===== src/rtl/zynet_config_sequencer.sv =====
// zyNet configuration sequencer: clears zyNet's soft reset, then replays every neuron's weights
// and biases from a local config memory over zyNet's AXI4-Lite write channels, one write at a time.
module zynet_config_sequencer #(
  parameter int unsigned               NUM_LAYERS = 4,
  parameter logic [8*NUM_LAYERS-1:0]   NEURONS    = {8'd10, 8'd10, 8'd30, 8'd30},
  parameter logic [16*NUM_LAYERS-1:0]  WEIGHTS    = {16'd10, 16'd30, 16'd30, 16'd784},
  parameter int unsigned               DATA_WIDTH = 16,
  parameter int unsigned               MEM_AW     = 16
) (
  input  logic                  s_axi_aclk,
  input  logic                  s_axi_aresetn,
  input  logic                  start,
  output logic                  busy,
  output logic                  done,
  output logic                  err,
  output logic                  mem_rd_en,
  output logic [MEM_AW-1:0]     mem_addr,
  input  logic [DATA_WIDTH-1:0] mem_rdata,
  output logic [31:0]           m_axi_awaddr,
  output logic                  m_axi_awvalid,
  input  logic                  m_axi_awready,
  output logic [31:0]           m_axi_wdata,
  output logic [3:0]            m_axi_wstrb,
  output logic                  m_axi_wvalid,
  input  logic                  m_axi_wready,
  input  logic [1:0]            m_axi_bresp,
  input  logic                  m_axi_bvalid,
  output logic                  m_axi_bready
);

  typedef enum logic [2:0] {
    S_IDLE, S_CLR, S_LAYER, S_NEURON, S_FETCH, S_DATA, S_FIN
  } state_e;

  localparam logic [31:0] REG_WEIGHT   = 32'd0;
  localparam logic [31:0] REG_BIAS     = 32'd4;
  localparam logic [31:0] REG_LAYER    = 32'd12;
  localparam logic [31:0] REG_NEURON   = 32'd16;
  localparam logic [31:0] REG_SOFT_RST = 32'd28;

  state_e              state_q, state_d;
  logic                bias_phase_q, bias_phase_d;
  logic [7:0]          layer_q, layer_d;     // 0-based; written to zyNet as layer_q + 1
  logic [7:0]          neuron_q, neuron_d;   // 0-based, written to zyNet as-is
  logic [15:0]         weight_q, weight_d;
  logic [MEM_AW-1:0]   addr_q, addr_d;
  logic                err_q, err_d;
  logic                issued_q, issued_d;
  logic                awvalid_q, awvalid_d, wvalid_q, wvalid_d, bready_q, bready_d;
  logic [31:0]         awaddr_q, awaddr_d, wdata_q, wdata_d;

  logic [7:0]          cur_neurons;
  logic [15:0]         cur_weights;
  logic                last_layer, last_neuron, last_weight;
  logic                wr_state, tx_done, go_neuron, go_layer;

  always_comb begin
    cur_neurons = '0;
    cur_weights = '0;
    for (int i = 0; i < NUM_LAYERS; i++) begin
      if (layer_q == 8'(i)) begin
        cur_neurons = NEURONS[8*i +: 8];
        cur_weights = WEIGHTS[16*i +: 16];
      end
    end
  end

  // The "- 1" forms are only consulted once the count is known to be nonzero.
  assign last_layer  = (layer_q == 8'(NUM_LAYERS - 1));
  assign last_neuron = (neuron_q == cur_neurons - 8'd1);
  assign last_weight = (weight_q == cur_weights - 16'd1);
  assign wr_state    = (state_q == S_CLR) || (state_q == S_LAYER) ||
                       (state_q == S_NEURON) || (state_q == S_DATA);
  assign tx_done     = wr_state && bready_q && m_axi_bvalid;

  // NOTE: sequential state uses non-blocking assignments only, so every flop samples pre-edge values.
  always_ff @(posedge s_axi_aclk or negedge s_axi_aresetn) begin
    if (!s_axi_aresetn) begin
      state_q      <= S_IDLE;
      bias_phase_q <= 1'b0;
      layer_q      <= '0;
      neuron_q     <= '0;
      weight_q     <= '0;
      addr_q       <= '0;
      err_q        <= 1'b0;
      issued_q     <= 1'b0;
      awvalid_q    <= 1'b0;
      wvalid_q     <= 1'b0;
      bready_q     <= 1'b0;
      awaddr_q     <= '0;
      wdata_q      <= '0;
    end else begin
      state_q      <= state_d;
      bias_phase_q <= bias_phase_d;
      layer_q      <= layer_d;
      neuron_q     <= neuron_d;
      weight_q     <= weight_d;
      addr_q       <= addr_d;
      err_q        <= err_d;
      issued_q     <= issued_d;
      awvalid_q    <= awvalid_d;
      wvalid_q     <= wvalid_d;
      bready_q     <= bready_d;
      awaddr_q     <= awaddr_d;
      wdata_q      <= wdata_d;
    end
  end

  // NOTE: every always_comb output gets a default first, so no path can infer a latch.
  always_comb begin
    state_d      = state_q;
    bias_phase_d = bias_phase_q;
    layer_d      = layer_q;
    neuron_d     = neuron_q;
    weight_d     = weight_q;
    addr_d       = addr_q;
    err_d        = err_q;
    go_neuron    = 1'b0;
    go_layer     = 1'b0;
    if (tx_done && (m_axi_bresp != 2'b00)) err_d = 1'b1;
    case (state_q)
      S_IDLE: if (start) begin
        state_d      = S_CLR;
        bias_phase_d = 1'b0;
        layer_d      = '0;
        neuron_d     = '0;
        weight_d     = '0;
        addr_d       = '0;
        err_d        = 1'b0;
      end
      S_CLR:    if (tx_done) state_d = S_LAYER;
      S_LAYER:  if (tx_done) begin
        if (cur_neurons != 8'd0) begin
          state_d  = S_NEURON;
          neuron_d = '0;
        end else go_layer = 1'b1;
      end
      S_NEURON: if (tx_done) begin
        if (bias_phase_q || (cur_weights != 16'd0)) begin
          state_d  = S_FETCH;
          weight_d = '0;
        end else go_neuron = 1'b1;
      end
      S_FETCH: begin
        state_d = S_DATA;
        addr_d  = addr_q + MEM_AW'(1);
      end
      S_DATA:   if (tx_done) begin
        if (!bias_phase_q && !last_weight) begin
          state_d  = S_FETCH;
          weight_d = weight_q + 16'd1;
        end else go_neuron = 1'b1;
      end
      S_FIN:    state_d = S_IDLE;
      default:  state_d = S_IDLE;
    endcase
    if (go_neuron) begin
      if (!last_neuron) begin
        state_d  = S_NEURON;
        neuron_d = neuron_q + 8'd1;
      end else go_layer = 1'b1;
    end
    // The weight phase wraps back to layer 1 for biases; the bias phase ends the run.
    if (go_layer) begin
      if (!last_layer) begin
        state_d = S_LAYER;
        layer_d = layer_q + 8'd1;
      end else if (!bias_phase_q) begin
        state_d      = S_LAYER;
        bias_phase_d = 1'b1;
        layer_d      = '0;
      end else state_d = S_FIN;
    end
  end

  always_comb begin
    awvalid_d = awvalid_q;
    wvalid_d  = wvalid_q;
    bready_d  = bready_q;
    awaddr_d  = awaddr_q;
    wdata_d   = wdata_q;
    issued_d  = issued_q;
    if (wr_state) begin
      if (!issued_q) begin
        issued_d  = 1'b1;
        awvalid_d = 1'b1;
        wvalid_d  = 1'b1;
        case (state_q)
          S_CLR:    begin awaddr_d = REG_SOFT_RST; wdata_d = '0;                        end
          S_LAYER:  begin awaddr_d = REG_LAYER;    wdata_d = 32'(layer_q) + 32'd1;      end
          S_NEURON: begin awaddr_d = REG_NEURON;   wdata_d = 32'(neuron_q);             end
          default:  begin
            // First DATA cycle is the one where the fetched word is on mem_rdata.
            awaddr_d = bias_phase_q ? REG_BIAS : REG_WEIGHT;
            wdata_d  = 32'(mem_rdata);
          end
        endcase
      end else if (bready_q) begin
        if (m_axi_bvalid) begin
          bready_d = 1'b0;
          issued_d = 1'b0;
        end
      end else begin
        if (m_axi_awready) awvalid_d = 1'b0;
        if (m_axi_wready)  wvalid_d  = 1'b0;
        if (!awvalid_d && !wvalid_d) bready_d = 1'b1;
      end
    end
    busy      = (state_q != S_IDLE) && (state_q != S_FIN);
    done      = (state_q == S_FIN);
    mem_rd_en = (state_q == S_FETCH);
  end

  assign err           = err_q;
  assign mem_addr      = addr_q;
  assign m_axi_awaddr  = awaddr_q;
  assign m_axi_awvalid = awvalid_q;
  assign m_axi_wdata   = wdata_q;
  assign m_axi_wstrb   = 4'hF;
  assign m_axi_wvalid  = wvalid_q;
  assign m_axi_bready  = bready_q;

endmodule

===== config.mk =====
export PLATFORM = asap7
export DESIGN_NAME = zynet_config_sequencer
export DESIGN_NICKNAME = d
export VERILOG_FILES = /design/src/rtl/zynet_config_sequencer.sv
export SDC_FILE = /design/constraint.sdc
export NUM_CORES = 1
export LEC_CHECK = 0
export BUFFER_PORTS_ARGS = -buffer_cell BUFx2_ASAP7_75t_R
export CAP_MARGIN = 20
export CORE_ASPECT_RATIO = 0.9
export CORE_MARGIN = 1.2
export CORE_UTILIZATION = 55
export CORNER = WC
export CTS_CLUSTER_DIAMETER = 30
export DETAILED_ROUTE_END_ITERATION = 10
export PLACE_DENSITY = 0.9
export SYNTH_ARGS = -nofsm -noshare
export SYNTH_HDL_FRONTEND = slang
export SYNTH_SLANG_ARGS = --single-unit

===== constraint.sdc =====
# times in ps, capacitances in fF
create_clock -name s_axi_aclk -period 1450 [get_ports s_axi_aclk]
set_input_delay 290 -clock s_axi_aclk [delete_from_list [all_inputs] [get_ports s_axi_aclk]]
set_output_delay 290 -clock s_axi_aclk [all_outputs]
set_load 1 [all_outputs]

Word-level counts from Yosys, hierarchy flattened
Cells that the tools add are included.
Storage, ports and cells
  output and inout port bits: 91
  input bits: 24
  word-level logic and storage cells: 144
  bits in registers: 121
Cells by class
  reduce and logical (&&, ||, !) cells: 27
  bitwise logic cells: 1
  mux-type cells: 78
  add/sub/neg operators: 7
  eq/ne operators: 18
Operators by type and width (number)
  $mux 16: 8
  $mux 8: 12
  $pmux 16 s3: 2
  $mux 3: 14
  $mux 1: 34
  $add 16x1->16 const B: 2
  $pmux 16 s2: 1
  $pmux 3 s6: 1
  $add 8x1->8 const B: 2
  $eq 16x16->1: 1
  $eq 8x2->1 const B: 2
  $pmux 8 s2: 1
  $reduce_bool 16->1: 1
  $sub 16x1->16 const B: 1
  $pmux 5 s3: 1
  $mux 10: 1
  $mux 5: 2
  $add 8x1->9 const B: 1
  $eq 3x3->1 const B: 3
  $eq 8x1->1 const B: 1
  $eq 8x8->1: 1
  $logic_not 8->1: 1
  $ne 2x2->1 const B: 4
  $reduce_and 2->1: 4
  other kinds (15): 30

Depth between registers and ports, before layout
Gate-level depths: netlist of the first run.
  word-level depth: 15
  depth in mapped cells: 10

Worst setup path after synthesis of the first run
OpenSTA, ideal clock, no wires.
  kind: input-to-reg
  start point: input port m_axi_bvalid
  end point: register bias_phase_q
  data arrival time: 618.3 ps
  slack: 797.0 ps
  stages on the path: 7
  cells stage by stage: AND5x1 > AND5x1 > AND4x1 > OR2x2 > BUFx2 > AND4x1 > AO21x1
On the way
  longest elaborated chain between the ends: 6
  elaborated cells on any way between the ends: 9
RTL lines
  from (decl): line 27  | input logic m_axi_bvalid,
  $logic_and 1x1->1 (*): line 74  | assign tx_done = wr_state && bready_q && m_axi_bvalid;
  $mux 1: line 132  | S_LAYER: if (tx_done) begin
  $mux 1: line 121  | case (state_q)
  $mux 1: line 158  | if (!last_neuron) begin
  $mux 1 (*): line 157  | if (go_neuron) begin
  $mux 1 (*): line 164  | if (go_layer) begin
  via bias_phase_d: line 42  | logic bias_phase_q, bias_phase_d;
  to (signal assigned): line 94  | bias_phase_q <= bias_phase_d;
  to (decl): line 42
The timed path passes the listed nets; every way through them passes the cells marked *.
A chain may end at the register's enable or synchronous reset.

Worst setup path after layout of the first run
  start point: register state_q[0]
  end point: output port mem_rd_en
On the way
  longest elaborated chain between the ends: 1
RTL lines
  from (decl): line 41  | state_e state_q, state_d;
  from (signal assigned): line 93  | state_q <= state_d;
  $eq 3x3->1: line 211  | mem_rd_en = (state_q == S_FETCH);
  to (decl): line 16  | output logic mem_rd_en,
No other way between the ends.

==> results of run 1 <==
==> per-layer routing <==
layer	wire length [um]	track usage
M3	813	0.200
M2	493	0.220
M4	267	0.0344
M6	0	0
M7	0	0
M5	67	0.0331
==> metrics by stage <==
step	hold slack (ps)	instances	cell area, um2	util
global placement	81.0	790	81.8	0.618
detailed placement	84.7	790	81.8	0.618
floorplan	79.1	722	80.4	-
finish	84.3	806	83.5	0.631
global route	85.3	806	83.5	0.631
CTS	84.3	806	83.5	0.631
==> layout make-up <==
| type | count | area (um2) | share of cell area |
|---|---|---|---|
| Tap cell | 80 | 2.33 | 0.0279 |
| Inverter | 88 | 3.85 | 0.0461 |
| Clock inverter | 3 | 0.248 | 0.00297 |
| Tie cell | 125 | 5.47 | 0.0655 |
| Sequential cell | 76 | 28.8 | 0.345 |
| Clock buffer | 13 | 1.41 | 0.0169 |
| Timing Repair Buffer | 66 | 4.83 | 0.0578 |
| Multi-Input combinational cell | 355 | 36.5 | 0.438 |
==> cells by family after synthesis <==
family,after synthesis,synth area share
flops,76,0.384
compound gates,170,0.257
other cells,2,0.00117
simple gates,182,0.224
xor+xnor,3,0.00642
buf+inv,166,0.128
==> worst paths after layout <==
kind                          startpoint              end  slack, ps  depth (start not counted)
setup / recovery              state_q[0]        mem_rd_en        496                          4
hold / removal              mem_addr[15]     mem_addr[15]         84                          1
max in group asynchronous  s_axi_aresetn  m_axi_wdata[11]       1013                          2
hold reg to reg             mem_addr[15]     mem_addr[15]         84                          1
setup reg to reg              state_q[1]      weight_q[8]        796                          7
min in group asynchronous  s_axi_aresetn      weight_q[0]        234                          1
==> registers in the layout, summed over array words and instances, names as in the netlist, 3 cells and up <==
name	count
mem_addr	16
layer_q	8
m_axi_wdata	16
m_axi_awaddr	3
weight_q	16
neuron_q	8
state_q	3
==> synth_stat cells (3+ instances only) <==
master        n  area share
OAI21x1      21       0.033
AO21x1       57       0.066
AOI21x1      14       0.022
OR2x2        10       0.012
OA21x2       22       0.030
AND2x2       25       0.029
NOR2x1       20       0.023
OR5x1         5      0.0078
AO32x1        8       0.012
AND4x1       16       0.022
NAND2x1      25       0.029
AO221x1      19       0.037
OR3x1        24       0.028
BUFx2        76       0.074
OR4x1        15       0.020
AND3x1       35       0.041
OA211x2      14       0.022
INVx1        88       0.051
DFFASRHQNx1  76        0.38
AO31x2        3      0.0093
AND5x1        5      0.0078
OAI22x1       5      0.0097
==> power groups by stage <==
stage               registers [uW]  logic (uW)  clock network, uW
floorplan                     49.9        29.2                  0
global placement              51.2        35.5                  0
detailed placement            51.5        36.1                  0
CTS                           50.4        36.4               31.0
global route                  50.8        38.7               32.7
finish                        50.4        36.5               31.0
==> impl_metrics.toml, run 1 <==
[pwr]
leakage_uw = 0.869
p_seq_frac = 0.428
power.switching_uw = 41.1
powerDensity_nw_per_um2 = 1410
p_sw_frac = 0.349
combPwrFrac = 0.310
p_int_uw = 75.9
p_total_uw = 118
clockPowerShare = 0.263
peakVddDrop_mv = 0.549

[finish]
layout.nets = 745
fill_cells = 609
layout_commonest_cell = "INVx1"
final_cell_mix = "INVx1, TIEHIx1, DFFASRHQNx1"
drive_gt1_frac = 0.226
antennaDiodeCount = 0
area_delta_synth_final_pct = 11.3

[sta]
max_slew.worst_pin.slew_ps = 246
hold_viol_final = 0
grt_setup_unrepaired = "no"
slew_viol_final = 0
setup_tns_ps = 0
fin_crit_sh = 0.658
clock_skew_ps = 7.06
setup_viol = 0
period_needed_ps = 954
timing.final.ws_setup_ps = 496
fmax_ghz = 1.05
worst_slew_margin_rel = 0.233

[clocking]
clk_latency_ps = 94
cts_tree = "done"
clock_path_buffers = 2
path_clk_slew_ps = 36
cts_hold_buf = 0
cts.htree.levels = 3
postCtsSetupBuffers = 0
cts.sinks = 76
cts_buffers = 9
cts_resized = 0
cts_root_buffer = "BUFx4"

[synth]
yosysUniqueCellTypes = 35
ys.flop_type = "DFFASRHQNx1"
async_reset_ff_frac = 1.00
yosysWarnings = 1
syn_avg_cell_area_um2 = 0.125
ys_ff_latch = 76
syn-cell-area_um2 = 75.0
netlist_instances = 599
seq_area_frac_synth = 0.384

[floorplan]
die_h_um = 13.5
coreArea_um2 = 132
initial_core_util = 0.567
die_w_um = 14.7
row_count = 40
ioPinCount = 115
die_area_um2 = 198

[setup_path]
start_kind = "register"
crit_type = "reg -> out"
max_stage_delay_ps = 150
cp_max_fo = 16
critPathCaptureType = "output pin"
critical_path.slowest_cell = "DFFASRHQNx1"
cp_top_family = "buffers and inverters"
crit_chain = "INVx1 > OR3x1 > INVx1 > BUFx2"
cp.buffers_inverters = 3
worstPathArrival_ps = 664
cp.required_ps = 1160
cp_common_cell = "INVx1"

[drt]
num_vias = 5990
wl_um = 1640
drtPass1Iterations = 4
first_iter_violations = 201
vias_per_cell = 7.43
wl_per_cell_um = 2.04
drc_errors = 0
detail-route-antenna-nets = 0

[min_path]
hold_class = "reg -> reg"

[flow_run]
max_cap_violations = 0

[place]
place_hpwl_um = 1250
io_buffers = 65
place.gp.congestion = 0.572
place_ws_ps = 617

[global_route]
grt_pass1_wl_um = 2550
grt_util_all_layers = 0.0993
grt_max_degree = 51
gr-total-overflow = 0
first_global_vias = 5323

[status]
status = "finished clean"
Power figures use the tool's default switching activity.
==> run 2: changes to the inputs <==
clock period = 905 ps   (was 1450 ps; I/O delays follow)
==> run 2 against run 1 <==
Count of clock-buffer cells in the layout shrank 1. Utilization up 0.055 points. Register-to-register slack got worse by 530 ps. Cell area about the same. Total power rose by 60%. Sequential share of layout area barely moved. Die area unchanged. Critical path type unchanged. Critical endpoint unchanged. Largest cell class unchanged. Highest routed layer is now M6.
==> impl_metrics.toml, run 2 (synthesis results as in run 1) <==
[place]
place.gp.congestion = 0.585
io_buffers = 65
dp.cells = 791
place_hpwl_um = 1270

[clocking]
cts.htree.levels = 3
cts_root_buffer = "BUFx4"
path_clk_slew_ps = 38
cts_resized = 0
postCtsSetupBuffers = 0
cts_buffers = 9
cts_hold_buf = 0
cts_tree = "done"
clk_latency_ps = 95
cts.sinks = 76
clock_path_buffers = 2

[finish]
antennaDiodeCount = 0
drive_gt1_frac = 0.227
fill_cells = 649
final_cell_mix = "INVx1, TIEHIx1, DFFASRHQNx1"
final-seq-area_um2 = 28.8
multi_input_area_um2 = 36.5
layout_commonest_cell = "INVx1"
layout.nets = 746
stdcell_count = 807
area_delta_synth_final_pct = 11.4

[global_route]
gr-usage-m3 = 0.205
use_m4 = 0.0330
use_m2 = 0.221
first_global_vias = 5403
grt_util_all_layers = 0.0997
grt_busiest_layer = "M2"
grt_pass1_wl_um = 2580
gr-total-overflow = 0
grt_max_degree = 49

[sta]
fin_crit_sh = 0.804
max_slew.worst_pin.slew_ps = 238
fmax_ghz = 1.37
grt_setup_unrepaired = "no"
slew_viol_final = 0
hold_viol_final = 0
setup_tns_ps = 0
setup_viol = 0
clock_skew_ps = 7.45
worst_slew_margin_rel = 0.256
period_needed_ps = 728

[floorplan]
die_h_um = 13.5
row_count = 40
ioPinCount = 115
die_area_um2 = 198
initial_core_util = 0.567
coreArea_um2 = 132
die_w_um = 14.7

[setup_path]
critical_path.slowest_cell = "DFFASRHQNx1"
cp_max_fo = 15
cp_common_cell = "INVx1"
crit_end = "mem_rd_en"
worstPathArrival_ps = 547
cp.required_ps = 724
cp.buffers_inverters = 3
crit_chain = "INVx1 > OR3x1 > INVx1 > BUFx2"
r2r_end = "mem_addr[15]"
critPathCaptureType = "output pin"
worstRegToRegCells = 7
cp_top_family = "buffers and inverters"
cp.depth = 4
crit_type = "reg -> out"
r2r_start = "mem_addr[0]"
max_stage_delay_ps = 150
r2r_setup_slack_ps = 266
worstSetupStartpoint = "state_q[0]"
start_kind = "register"

[flow_run]
max_cap_violations = 0

[min_path]
min_from = "mem_addr[15]"
hold_class = "reg -> reg"

[drt]
num_vias = 5972
drtPass1Iterations = 4
wl_m3_um = 816
m4WireLength_um = 251
wl_um = 1640
detail-route-antenna-nets = 0
drt-m2-wl_um = 511
first_iter_violations = 157
drc_errors = 0
vias_per_cell = 7.40
wl_per_cell_um = 2.04

[pwr]
powerDensity_nw_per_um2 = 2260
peakVddDrop_mv = 1.05
leakage_uw = 0.871

[status]
status = "finished clean"
run 2: cell types whose count changed in the layout (fill, tap and decap cells not counted), sizes merged:
| cell | delta |
|---|---|
| INV | +1 |
run 2: metrics by stage:
step / hold slack [ps] / util / instance area [um2] / worst slack (ps) / power (uW)
after floorplan: 79.1 / - / 80.4 / 300 / 126
after global placement: 82.6 / 0.619 / 81.9 / 287 / 138
after detailed placement: 83.4 / 0.619 / 81.9 / 276 / 140
after CTS: 82.8 / 0.631 / 83.6 / 182 / 189
after global routing: 88.2 / 0.631 / 83.6 / 151 / 196
final: 81.6 / 0.631 / 83.6 / 177 / 189
run 2: area by class of cell:
type,instances,share of cell area
Multi-Input combinational cell,355,0.437
Clock inverter,4,0.00471
Sequential cell,76,0.345
Inverter,88,0.0461
Tie cell,125,0.0654
Tap cell,80,0.0279
Timing Repair Buffer,67,0.0586
Clock buffer,12,0.0152
run 2: routing by layer:
metal,part of all wire,up-vias
M4,0.15,75
M1,-,2165
M2,0.31,3198
M5,0.038,2
M6,0.00061,0
M3,0.50,532
M7,0,-
run 2: worst min path at each step:
| stage | endpoint | slack (ps) | depth (start not counted) |
|---|---|---|---|
| floorplan | mem_addr[15] | 79 | 1 |
| global placement | mem_addr[15] | 83 | 1 |
| detailed placement | mem_addr[15] | 83 | 1 |
| CTS | mem_addr[15] | 83 | 1 |
| global route | mem_addr[15] | 88 | 1 |
| finish | mem_addr[15] | 82 | 1 |
run 2: power by group:
group	total (uW)	internal [uW]	switching, uW	leakage (uW)
clock network	49.9	21.4	28.4	0.0277
logic	58.4	27.8	29.9	0.671
registers	80.7	71.0	9.47	0.173
run 2: worst reg2reg max path, stage by stage (launching register included):
cell         delay, ps
DFFASRHQNx1        122
OR4x1               96
OR4x1               92
OR4x1               87
OR4x1               81
OR2x2               49
OR4x1               65
OAI21x1             15
==> run 3: changes to the inputs <==
CORE_UTILIZATION = 51   (was 55)
PLACE_DENSITY = 0.88   (was 0.9)
clock period = 640 ps   (was 905 ps; I/O delays follow)
==> run 3 against run 2 <==
Setup slack got worse by 130 ps. Clock skew shrank 0.87 ps. Largest power group unchanged. Cell area up 2.2%. Combinational power grew 40%. Hold slack worse by 12 ps. Sequential power increased by 41%. First-iteration DRC count grew 20%. Total power rose by 45%. Largest cell class unchanged. Critical endpoint unchanged. Critical path type unchanged.
==> impl_metrics.toml, run 3 (synthesis results as in run 1) <==
[pwr]
p_sw_frac = 0.339
power.switching_uw = 92.8
clockPowerShare = 0.285
p_seq_frac = 0.416
powerDensity_nw_per_um2 = 3200
peakVddDrop_mv = 1.29
p_int_uw = 180
leakage_uw = 0.912
combPwrFrac = 0.299

[global_route]
gr-total-overflow = 0
grt_pass1_wl_um = 2530
grt_max_degree = 55
grt_util_all_layers = 0.0896
first_global_vias = 5490

[finish]
layout_commonest_cell = "INVx1"
post-route-util = 0.594
layout.nets = 766
area_delta_synth_final_pct = 13.9
post-route-cell-area_um2 = 85.4
final-seq-area_um2 = 28.8
stdcell_count = 831
drive_gt1_frac = 0.248
final_cell_mix = "INVx1, BUFx2, TIEHIx1"
fill_cells = 724
antennaDiodeCount = 0
multi_input_area_um2 = 36.5

[flow_run]
max_cap_violations = 0

[place]
place_ws_ps = 64.0
post_dp_cell_area_um2 = 83.5
dp.cells = 815
place.gp.congestion = 0.582
io_buffers = 65
place_hpwl_um = 1210

[floorplan]
ioPinCount = 115
die_h_um = 13.9
initial_core_util = 0.521
row_count = 42
die_w_um = 15.2
die_area_um2 = 211
coreArea_um2 = 144

[setup_path]
critPathCaptureType = "output pin"
r2r_end = "weight_q[8]"
cp_max_fo = 8
r2r_setup_slack_ps = 51
worstPathArrival_ps = 469
r2r_start = "layer_q[6]"
start_kind = "register"
worstRegToRegCells = 7
cp.required_ps = 512
crit_type = "reg -> out"

[sta]
slew_viol_final = 0
grt_setup_unrepaired = "no"
setup_viol = 0
fin_crit_sh = 0.933
period_needed_ps = 597
max_slew.worst_pin.slew_ps = 249
hold_viol_final = 0
worst_slew_margin_rel = 0.222
timing.final.ws_setup_ps = 42.9
setup_tns_ps = 0
fmax_ghz = 1.67
clock_skew_ps = 6.58

[clocking]
cts_root_buffer = "BUFx4"
cts.htree.levels = 3
clock_path_buffers = 2
cts_buffers = 9
path_clk_slew_ps = 37
cts_tree = "done"
cts_resized = 0
cts_hold_buf = 0
clk_latency_ps = 95
postCtsSetupBuffers = 0
cts.sinks = 76

[drt]
drc_errors = 0
wl_per_cell_um = 1.90
num_vias = 6015
detail-route-antenna-nets = 0
first_iter_violations = 188
drtPass1Iterations = 4
wl_um = 1580
vias_per_cell = 7.24

[min_path]
hold_class = "in -> async"

[status]
status = "finished clean"
run 3: metal layers:
| layer | GRT usage | up-vias | wire length [um] |
|---|---|---|---|
| M1 | - | 2205 | - |
| M2 | 0.204 | 3198 | 528 |
| M3 | 0.176 | 526 | 764 |
| M4 | 0.0263 | 84 | 212 |
| M5 | 0.0333 | 2 | 74 |
| M6 | 0 | 0 | 0 |
| M7 | 0 | - | 0 |
run 3: power by group through the flow:
stage                     logic, uW  clock network (uW)  registers (uW)
after floorplan                65.3                   0             113
after global placement         79.9                   0             116
after detailed placement       81.1                   0             116
after CTS                      81.3                78.0             114
after global routing           86.6                81.4             115
final                          81.8                78.0             114
run 3: worst max-delay path by stage:
| stage | depth (start not counted) | from | slack, ps | end |
|---|---|---|---|---|
| after CTS | 5 | state_q[0] | 43 | mem_rd_en |
| after global placement | 7 | mem_addr[0] | 73 | mem_addr[15] |
| after global routing | 5 | state_q[0] | 21 | mem_rd_en |
| after detailed placement | 7 | layer_q[6] | 64 | weight_q[8] |
| after floorplan | 7 | mem_addr[0] | 35 | mem_addr[15] |
| final | 5 | state_q[0] | 43 | mem_rd_en |
run 3: area by class of cell:
type,instances,share of cell area
clock buffers,14,0.0201
flip-flops and latches,76,0.337
multi-input cells,355,0.428
repair buffers,87,0.0749
clock inverters,2,0.00205
tie cells,125,0.0640
inverters,88,0.0451
well taps,84,0.0287
run 3: stage by stage:
stage,hold slack [ps],power (uW)
floorplan,79.1,178
global placement,83.0,196
detailed placement,83.5,197
CTS,74.8,273
global route,71.1,283
finish,69.9,273
run 3: worst max-delay path, stage by stage, from the launching register on:
cell and delay, ps:
DFFASRHQNx1 126, INVx1 31, BUFx2 50, OR3x1 77
INVx1 48, BUFx2 43
